### src/rtl/radix4_mult_seq.sv
// Sequential radix-4 unsigned multiplier driving one external x0..x4 scaler; p = a*b.
// Optional early termination: define RADIX4_MULT_EARLY_TERM_EN.
module radix4_mult_seq #(
  parameter int B_W = 8
) (
  input  logic             clk,
  input  logic             rst,
  input  logic             start,
  input  logic [7:0]       a,
  input  logic [B_W-1:0]   b,
  output logic             busy,
  output logic             done,
  output logic [8+B_W-1:0] p,
  output logic [7:0]       sc_i,
  output logic [4:0]       sc_m,
  input  logic [9:0]       sc_o
);

  localparam int ND    = B_W / 2;
  localparam int P_W   = 8 + B_W;
  localparam int CNT_W = (ND > 1) ? $clog2(ND) : 1;

  localparam logic [1:0] S_IDLE = 2'd0;
  localparam logic [1:0] S_RUN  = 2'd1;
  localparam logic [1:0] S_DONE = 2'd2;

  logic [1:0]       state;
  logic [7:0]       a_r;
  logic [B_W-1:0]   b_r;
  logic [P_W-1:0]   acc;
  logic [P_W-1:0]   p_r;
  logic [CNT_W-1:0] cnt;

  logic [P_W-1:0]   term;
  logic [P_W-1:0]   acc_next;
  logic [CNT_W:0]   shamt;
  logic             last;

  // Digit 0 selects the scaler's zero leg; its output is never accumulated.
  function automatic logic [4:0] digit_sel(input logic [1:0] d);
    return 5'b00001 << d;
  endfunction

  always_comb begin
    sc_i = 8'd0;
    sc_m = 5'b00000;
    if (state == S_RUN) begin
      sc_i = a_r;
      sc_m = digit_sel(b_r[1:0]);
    end
  end

  always_comb begin
    shamt    = {cnt, 1'b0};
    term     = '0;
    if (b_r[1:0] != 2'd0)
      term = P_W'(sc_o) << shamt;
    acc_next = acc + term;
    last     = (cnt == CNT_W'(ND - 1));
`ifdef RADIX4_MULT_EARLY_TERM_EN
    if ((b_r >> 2) == '0)
      last = 1'b1;
`endif
  end

  always_ff @(posedge clk) begin
    if (rst) begin
      state <= S_IDLE;
      a_r   <= '0;
      b_r   <= '0;
      acc   <= '0;
      p_r   <= '0;
      cnt   <= '0;
    end else begin
      case (state)
        S_IDLE: begin
          if (start) begin
            a_r   <= a;
            b_r   <= b;
            acc   <= '0;
            cnt   <= '0;
            state <= S_RUN;
`ifdef RADIX4_MULT_EARLY_TERM_EN
            if (b == '0) begin
              p_r   <= '0;
              state <= S_DONE;
            end
`endif
          end
        end
        // One radix-4 digit per cycle; p tracks the running sum and is final on exit.
        S_RUN: begin
          acc <= acc_next;
          p_r <= acc_next;
          b_r <= b_r >> 2;
          cnt <= cnt + CNT_W'(1);
          if (last)
            state <= S_DONE;
        end
        S_DONE:  state <= S_IDLE;
        default: state <= S_IDLE;
      endcase
    end
  end

  assign busy = (state != S_IDLE);
  assign done = (state == S_DONE);
  assign p    = p_r;

endmodule

### config.mk
export PLATFORM = asap7
export DESIGN_NAME = radix4_mult_seq
export DESIGN_NICKNAME = d
export VERILOG_FILES = /design/src/rtl/radix4_mult_seq.sv
export SDC_FILE = /design/constraint.sdc
export NUM_CORES = 1
export LEC_CHECK = 0
export ABC_AREA = 1
export BUFFER_PORTS_ARGS = -buffer_cell BUFx2_ASAP7_75t_R
export CORE_UTILIZATION = 59
export CORNER = TC
export CTS_CLUSTER_DIAMETER = 25
export DETAILED_ROUTE_END_ITERATION = 12
export GPL_TIMING_DRIVEN = 0
export PLACE_DENSITY = 0.85
export SLEW_MARGIN = 5
export SYNTH_ARGS = -nofsm -noshare
export SYNTH_HDL_FRONTEND = slang
export SYNTH_SLANG_ARGS = --single-unit
### constraint.sdc
# times in ps, capacitances in fF
create_clock -name clk -period 520 [get_ports clk]
set_clock_uncertainty 15 [all_clocks]
set_input_delay 52 -clock clk [delete_from_list [all_inputs] [get_ports clk]]
set_output_delay 52 -clock clk [all_outputs]
set_load 5 [all_outputs]
==> impl_metrics.toml, run 1 <==
[final_layout]
final_nets = 640
drive_gt1_share_pct = 31.0
syn_to_final_growth_pct = 14.7
final_util_pct = 68.5
antenna_cells = 0

[yosys]
netlist_instances = 525
yosysMostFrequentCell = "INVx1"
synth_seq_cells = 52
synth_top_area_share_pct = 25.3
post_synth.cell_area_avg_sq_um = 0.114
synth_top_cells_by_count = "INVx1, AOI21x1, DFFHQNx1"
ys_warn_count = 1
ys_types = 29
syn_nets = 554
synth-seq-area-share_pct = 25.3
async_flop_share_pct = 0
syn_area_sq_um = 59.9
ys.flop_type = "DFFHQNx1"
synth_area_leader_cell = "DFFHQNx1"
netlist_top_cells_area = "DFFHQNx1, AOI21x1, OAI21x1, INVx1, NAND2x1"

[setup_path]
required_ps = 551
cp-start-kind = "flop"
crit_arrival_ps = 466
path_max_fanout = 10
cp-end-kind = "flop"
r2r_setup_slack_ps = 85
path_class = "flop to flop"

[floorplan]
core_sq_um = 100
dieWidth_um = 12.1
ios = 60
die_h_um = 12.1
die_area_sq_um = 146
rows = 37
start_util_pct = 59.7

[sta]
finalSetupTns_ps = 0
rsz0062_at_grt = "false"
setup_violations = 0
hold_viol = 0
max-slew-margin-rel_pct = 71.7
tightest_slew_ps = 90.6
max_freq_mhz = 2300
min_period_over_period_pct = 83.6
period_minus_slack_ps = 435
maxSlewViolCount = 0

[cts]
post-cts-setup-buffer-count = 0
cts_buffers = 5
cts_hold_buf = 12
clock_latency_ps = 65
clock-root-buffer = "BUFx2"
cts.reportedPaths.clkPinSlew_ps = 60
clockBufferDepth = 2
cts_resized = 0
cts_htree_levels = 2
cts_tree = "done"
numClockSinks = 52

[drt]
vias_per_cell = 6.70
routed_wl_um = 1240
dr.pass1.iters = 4
route.vias.total = 4596
drtIter0Drc = 50
route.detailed.drc = 0
wl_per_cell_um = 1.81
postRouteAntennaNets = 0

[pwr]
internal_power_w = 0.000180
power_w = 0.000293
power_switching_w = 0.000113
switching_share_pct = 38.4
powerDensity_nw_per_um2 = 4260
p_clk_share_pct = 20.8
power_frac_comb_pct = 34.6
peakVddDrop_mv = 1.62
power.leakage_nw = 61.0
power_frac_seq_pct = 44.6

[run]
drv_cap = 0

[global_routing]
grt_pass1_vias = 4508
grt_pass1_wl_um = 2030
grtUsageTotal_pct = 10.5
overflow = 0
grt_max_degree = 20

[outcome]
run_status = "complete, no violations"

[place]
place.detailed.hpwl_um = 1000
io_buffers = 57
routabilityCongestion = 0.598

[hold_path]
hp-class = "primary input to flop"
-- metrics by stage --
step / cells / hold WS (ps) / setup WS (ps) / area, sq um
4_1_cts: 676 / 0.0831 / 88.2 / 68.0
5_1_grt: 686 / 3.49 / 65.8 / 68.7
3_3_place_gp: 656 / 51.0 / 107 / 66.2
3_5_place_dp: 656 / 52.2 / 102 / 66.2
2_1_floorplan: 525 / 47.8 / 141 / 59.9
6_report: 686 / 5.64 / 85.1 / 68.7
-- cell usage in the layout (no fill, tap or decap), types with 17 or more instances in the layout --
cell type | Yosys | routed
AND2x2 | 17 | 17
AO21x1 | 39 | 39
AOI21x1 | 65 | 65
BUFx2 | 13 | 97
DFFHQNx1 | 52 | 52
INVx1 | 89 | 89
NAND2x1 | 43 | 43
NOR2x1 | 43 | 43
OA21x2 | 22 | 22
OAI21x1 | 50 | 50
-- power by group through the flow --
stage	logic, W	clock network [W]	registers (W)
detailed placement	0.0000979	0	0.000136
global route	0.000106	0.0000651	0.000131
finish	0.000101	0.0000610	0.000131
CTS	0.0000997	0.0000613	0.000131
global placement	0.0000966	0	0.000136
floorplan	0.0000827	0	0.000135
-- cell type report --
cell class,count,area (sq um)
Multi-Input combinational cell,352,37.9
Timing Repair Buffer,79,5.76
Clock buffer,5,0.365
Buffer,24,2.52
Inverter,96,4.30
Tie cell,1,0.0437
Sequential cell,52,15.2
Fill cell,537,31.6
Clock inverter,3,0.539
Tap cell,74,2.16
-- critical path, stage by stage, from the launching register on --
cell and delay, ps:
DFFHQNx1 76, INVx1 20, AOI21x1 40, BUFx6f 38
OAI21x1 19, XOR2x2 42, NAND2x1 15, OAI21x1 29
AOI21x1 28, NOR2x1 24, NOR2x1 15, AOI21x1 15
NAND2x1 19, AOI21x1 15
-- logic make-up (layout without fill, tap and decap cells) --
group / Yosys count / after routing / share of synthesized area [%]
buffers and inverters: 120 / 207 / 11.4
xor gates and xnor gates: 10 / 10 / 2.68
and+or+nand+nor: 158 / 158 / 26.8
other: 1 / 1 / 0.0730
AOI/OAI and AO/OA: 184 / 184 / 33.7
DFF: 52 / 52 / 25.3
-- layer usage --
| metal | routed length, um | global-route usage [%] | up-vias |
|---|---|---|---|
| M1 | - | - | 1855 |
| M2 | 422 | 21.9 | 2480 |
| M3 | 673 | 24.0 | 223 |
| M4 | 114 | 2.49 | 38 |
| M5 | 34 | 2.32 | 0 |
| M6 | 0 | 0 | 0 |
| M7 | 0 | 0 | - |
-- registers in the layout, summed over array words and instances, names as in the netlist --
name   count
a_r        8
b_r        8
p         16
acc       16
state      2
cnt        2
-- worst paths after layout --
| check | to | cells after the start | from |
|---|---|---|---|
| setup / recovery | acc[10]$_SDFFE_PP0P_ | 13 | cnt[1]$_SDFFE_PP0P_ |
| hold / removal | acc[2]$_SDFFE_PP0P_ | 4 | rst |
| setup reg to reg | acc[10]$_SDFFE_PP0P_ | 13 | cnt[1]$_SDFFE_PP0P_ |
| hold reg to reg | p[12]$_SDFFE_PP0P_ | 2 | p[12]$_SDFFE_PP0P_ |
No activity file was read; power rests on OpenSTA's default activity.
==> run 2, diff against run 1 <==
clock period = 425 ps   (was 520 ps; I/O delays follow)
==> run 2 against run 1 <==
Via count is 0.76% higher. Worst hold slack worse by 0.58 ps. Non-clock buffer count is 14 higher. Worst setup slack worse by 64 ps. Die area stayed put. Global-route usage is 0.15 points higher. Register-to-register slack worse by 64 ps. Critical path type unchanged. Sequential power is 22% higher. First-iteration DRC count is 4.0% lower. Highest routed layer unchanged. Total power is 24% higher. Sequential share of layout area is 0.37 points lower. Count of clock-buffer cells in the layout stayed put.
==> impl_metrics.toml, run 2 (synthesis gave the netlist of run 1 again) <==
[outcome]
run_status = "complete, no violations"

[cts]
cts_htree_levels = 2
cts_resized = 0
clock_latency_ps = 65
numClockSinks = 52
cts.reportedPaths.clkPinSlew_ps = 57
clockBufferDepth = 2
cts_buffers = 5
clock-root-buffer = "BUFx2"
cts_tree = "done"

[setup_path]
r2r-end = "acc[10]$_SDFFE_PP0P_"
cp-end-kind = "flop"
path_class = "flop to flop"
required_ps = 456
worstPathCellList = "BUFx6f, AOI21x1, BUFx6f, OAI21x1, XOR2x2, NAND2x1, OAI21x1, AOI21x1, NOR2x1, NOR2x1, AOI21x1, NAND2x1, AOI21x1"
crit_arrival_ps = 435
reg2reg_depth = 13
critPathMaxStageDelay_ps = 63
worst_path_max_delay_cell = "DFFHQNx1"
cp-endpoint = "acc[10]$_SDFFE_PP0P_"
crit-reg2reg-launch = "b_r[1]$_SDFFE_PP0P_"
startpoint = "b_r[1]$_SDFFE_PP0P_"
cp-start-kind = "flop"
crit_top_cell = "AOI21x1"
r2r_setup_slack_ps = 21
path_max_fanout = 10

[sta]
hold_viol = 0
rsz0062_at_grt = "false"
setup_violations = 0
finalSetupTns_ps = 0
tightest_slew_ps = 89.0
period_minus_slack_ps = 404
max_freq_mhz = 2480
max-slew-margin-rel_pct = 72.2
maxSlewViolCount = 0
min_period_over_period_pct = 95.0

[final_layout]
final_util_pct = 69.7
drive_gt1_share_pct = 32.6
multiInputGateArea_sq_um = 37.9
regArea_sq_um = 15.2
syn_to_final_growth_pct = 16.7
final_common_cell = "BUFx2"
final_nets = 654
antenna_cells = 0
fill_cells = 524
final_cell_mix = "BUFx2, INVx1, AOI21x1"

[drt]
vias_per_cell = 6.62
dr.pass1.iters = 4
drtIter0Drc = 48
route.detailed.drc = 0
route.vias.total = 4631
routed_wl_um = 1260
postRouteAntennaNets = 0
wl_per_cell_um = 1.79

[global_routing]
grt_pass1_vias = 4578
grt_max_degree = 20
overflow = 0
grtUsageTotal_pct = 10.7
grt_pass1_wl_um = 2060

[floorplan]
ios = 60
die_h_um = 12.1
core_sq_um = 100
rows = 37
start_util_pct = 59.7
die_area_sq_um = 146
dieWidth_um = 12.1

[run]
drv_cap = 0

[hold_path]
hp-class = "primary input to flop"

[pwr]
peakVddDrop_mv = 1.95
power.leakage_nw = 62.9
powerDensity_nw_per_um2 = 5180

[place]
routabilityCongestion = 0.598
place.detailed.hpwl_um = 1000
io_buffers = 57
-- run 2: cell types whose count changed in the layout (fill, tap and decap cells not counted) --
cell | before | now
BUFx2 | 97 | 101
BUFx3 | 1 | 11
-- run 2: cell type report --
type	count	area share (%)
Tie cell	1	0.0626
Clock inverter	3	0.772
Timing Repair Buffer	93	9.91
Sequential cell	52	21.7
Clock buffer	5	0.521
Inverter	96	6.15
Buffer	24	3.61
Multi-Input combinational cell	352	54.2
Tap cell	74	3.09
-- run 2: stage by stage --
| stage | hold WS, ps | worst slack (ps) | instance area [sq um] | std cells | power [W] |
|---|---|---|---|---|---|
| 3_3_place_gp | 46.2 | 11.8 | 66.2 | 656 | 0.000284 |
| 6_report | 5.06 | 21.2 | 69.9 | 700 | 0.000362 |
| 2_1_floorplan | 38.3 | 45.7 | 59.9 | 525 | 0.000267 |
| 4_1_cts | 0.587 | 5.42 | 68.9 | 688 | 0.000359 |
| 5_1_grt | 1.82 | 2.93 | 69.9 | 700 | 0.000373 |
| 3_5_place_dp | 46.5 | 6.55 | 66.2 | 656 | 0.000286 |
-- run 2: critical path, delay by kind of cell (launching register included) --
| family | cells | cell delay (ps) |
|---|---|---|
| and+or+nand+nor | 4 | 72 |
| AOI/OAI and AO/OA | 6 | 129 |
| xor gates and xnor gates | 1 | 42 |
| buffers and inverters | 2 | 60 |
| DFF | 1 | 63 |
-- run 2: per-layer routing --
metal | GRT usage [%] | wire length (um) | up-vias
M7 | 0 | 0 | -
M6 | 0 | 0 | 0
M5 | 2.32 | 30 | 0
M4 | 2.51 | 115 | 36
M3 | 24.7 | 682 | 226
M2 | 21.8 | 428 | 2486
M1 | - | - | 1883
-- run 2: what timing repair did --
action	in CTS	in global routing
endpoints found under the hold margin	15	3
setup endpoints to repair	2	7
hold buffers	23	3
setup buffers	1	9
pin swaps	0	3
-- run 2: worst min-delay path by stage --
stage | to | slack, ps | depth (start not counted) | startpoint
floorplan | a_r[0]$_SDFFE_PP0P_ | 38 | 1 | a[0]
global placement | state[1]$_SDFFE_PP0P_ | 46 | 2 | rst
detailed placement | state[1]$_SDFFE_PP0P_ | 47 | 2 | rst
CTS | b_r[1]$_SDFFE_PP0P_ | 0.6 | 4 | b[1]
global route | b_r[3]$_SDFFE_PP0P_ | 2 | 3 | b[3]
finish | b_r[3]$_SDFFE_PP0P_ | 5 | 3 | b[3]
-- run 2: where the power goes --
| part | total (W) | leakage [nW] | internal (W) | switching, W |
|---|---|---|---|---|
| sequential | 0.000160 | 11.6 | 0.000155 | 0.00000499 |
| clock | 0.0000745 | 0.833 | 0.0000183 | 0.0000563 |
| combinational | 0.000128 | 50.5 | 0.0000507 | 0.0000773 |
==> run 3, diff against run 2 <==
PLACE_DENSITY = 0.84   (was 0.85)
==> run 3 against run 2 <==
Routed wire length increased by 0.16%. Die area unchanged. Non-clock buffer count decreased by 10. Final cell count fell by 1.4%. Largest power group unchanged.
==> impl_metrics.toml, run 3 (synthesis gave the netlist of run 1 again) <==
[hold_path]
hp-class = "primary input to flop"
min_to = "b_r[0]$_SDFFE_PP0P_"
min_from = "b[0]"
hold_depth = 4

[drt]
wl_per_cell_um = 1.82
vias_per_cell = 6.59
postRouteAntennaNets = 0
route.detailed.drc = 0
routed_wl_um = 1260
dr.pass1.iters = 4
route.vias.total = 4547
m4_length_um = 119
wl_m2_um = 437
drtIter0Drc = 60
wl_m3_um = 670

[cts]
cts_htree_levels = 2
clock-root-buffer = "BUFx2"
cts.reportedPaths.clkPinSlew_ps = 53
cts_resized = 0
cts_buffers = 5
clock_latency_ps = 62
clockBufferDepth = 2
numClockSinks = 52
cts_tree = "done"

[floorplan]
core_sq_um = 100
die_h_um = 12.1
rows = 37
die_area_sq_um = 146
dieWidth_um = 12.1
start_util_pct = 59.7
ios = 60

[final_layout]
antenna_cells = 0
final_nets = 644
drive_gt1_share_pct = 31.5
final_util_pct = 68.8
syn_to_final_growth_pct = 15.2
final_cell_mix = "BUFx2, INVx1, AOI21x1"
final_cell_count_no_fill = 690
final_common_cell = "BUFx2"

[sta]
tightest_slew_ps = 90.4
max_freq_mhz = 2430
period_minus_slack_ps = 411
finalSetupTns_ps = 0
setup_violations = 0
layout_setup_ws_ps = 13.6
rsz0062_at_grt = "false"
holdWs_ps = 3.84
max-slew-margin-rel_pct = 71.8
hold_viol = 0
maxSlewViolCount = 0
min_period_over_period_pct = 96.8

[pwr]
power.leakage_nw = 61.7
peakVddDrop_mv = 1.90
powerDensity_nw_per_um2 = 5290

[setup_path]
r2r_setup_slack_ps = 14
path_class = "flop to flop"
path_delay_family = "simple AND/OR/NAND/NOR gates"
worst_path_max_delay_cell = "DFFHQNx1"
crit-reg2reg-launch = "cnt[1]$_SDFFE_PP0P_"
cp-end-kind = "flop"
path_max_fanout = 10
critPathMaxStageDelay_ps = 65
path_buf_inv = 2
r2r-end = "acc[12]$_SDFFE_PP0P_"
required_ps = 455
worstPathCellList = "BUFx3, AOI21x1, BUFx12f, OAI21x1, NAND2x1, XOR2x2, NAND2x2, NOR2x1, NAND3x1, NAND2x1, AOI21x1, NAND2x1, AOI21x1"
crit_arrival_ps = 441
reg2reg_depth = 13
cp-start-kind = "flop"

[place]
routabilityCongestion = 0.597
place_inst = 656
place_ws_ps = 9.32
place.detailed.hpwl_um = 1010
io_buffers = 57

[outcome]
run_status = "complete, no violations"

[global_routing]
grt_pass1_vias = 4475
grt_max_degree = 17
grtUsageTotal_pct = 10.8
grt_pass1_wl_um = 2060
overflow = 0

[run]
drv_cap = 0
## run 3: cell count changes in the layout (fill, tap and decap cells not counted), sizes merged
cell     previous run  this run
CKINVDC             1         0
BUF               122       114
INV                98        97
## run 3: where the power goes
group / switching (W) / total [W] / leakage, nW / internal [W]
combinational: 0.0000772 / 0.000127 / 49.2 / 0.0000495
sequential: 0.00000497 / 0.000160 / 11.6 / 0.000155
clock: 0.0000509 / 0.0000789 / 0.938 / 0.0000279
total: 0.000133 / 0.000365 / 61.7 / 0.000232
## run 3: how the worst max path moves through the flow
stage | from | to | slack (ps) | cells after the start
floorplan | cnt[1]$_SDFFE_PP0P_ | acc[10]$_SDFFE_PP0P_ | 46 | 13
global placement | cnt[1]$_SDFFE_PP0P_ | p[10]$_SDFFE_PP0P_ | 12 | 13
detailed placement | cnt[1]$_SDFFE_PP0P_ | p[10]$_SDFFE_PP0P_ | 9 | 13
CTS | b_r[0]$_SDFFE_PP0P_ | p[10]$_SDFFE_PP0P_ | 12 | 13
global route | cnt[1]$_SDFFE_PP0P_ | p[12]$_SDFFE_PP0P_ | 1 | 13
finish | cnt[1]$_SDFFE_PP0P_ | acc[12]$_SDFFE_PP0P_ | 14 | 13
## run 3: layout make-up
type                            count  area, sq um
Multi-Input combinational cell    352         37.9
Fill cell                         523         31.3
Sequential cell                    52         15.2
Timing Repair Buffer               83         6.15
Inverter                           96         4.30
Buffer                             24         2.52
Tap cell                           74         2.16
Clock buffer                        7        0.685
Clock inverter                      1        0.117
Tie cell                            1       0.0437
## run 3: layer usage
| metal | vias up | global-route usage, % | part of all wire (%) |
|---|---|---|---|
| M3 | 222 | 24.3 | 53 |
| M6 | 0 | 0 | 0 |
| M1 | 1863 | - | - |
| M4 | 33 | 2.78 | 9.5 |
| M5 | 0 | 2.21 | 2.4 |
| M2 | 2429 | 22.6 | 35 |
| M7 | - | 0 | 0 |
## run 3: metrics by stage
stage	power [W]	instance area (sq um)
6_report	0.000365	69.0
5_1_grt	0.000375	69.0
4_1_cts	0.000363	68.8
3_5_place_dp	0.000286	66.2
3_3_place_gp	0.000285	66.2
2_1_floorplan	0.000267	59.9
## run 3: timing repair
item                                   in CTS  in global routing
pin swaps                                   0                  1
hold buffers                               23                  0
gates cloned                                0                  0
setup endpoints to repair                   2                  2
setup buffers                               1                  2
endpoints found under the hold margin      15                  0
## run 3: tightest hold or removal path, delay by kind of cell
family / cells / cell delay, ps
buffers and inverters: 2 / 32
AOI/OAI and AO/OA: 1 / 14
and+or+nand+nor: 1 / 11
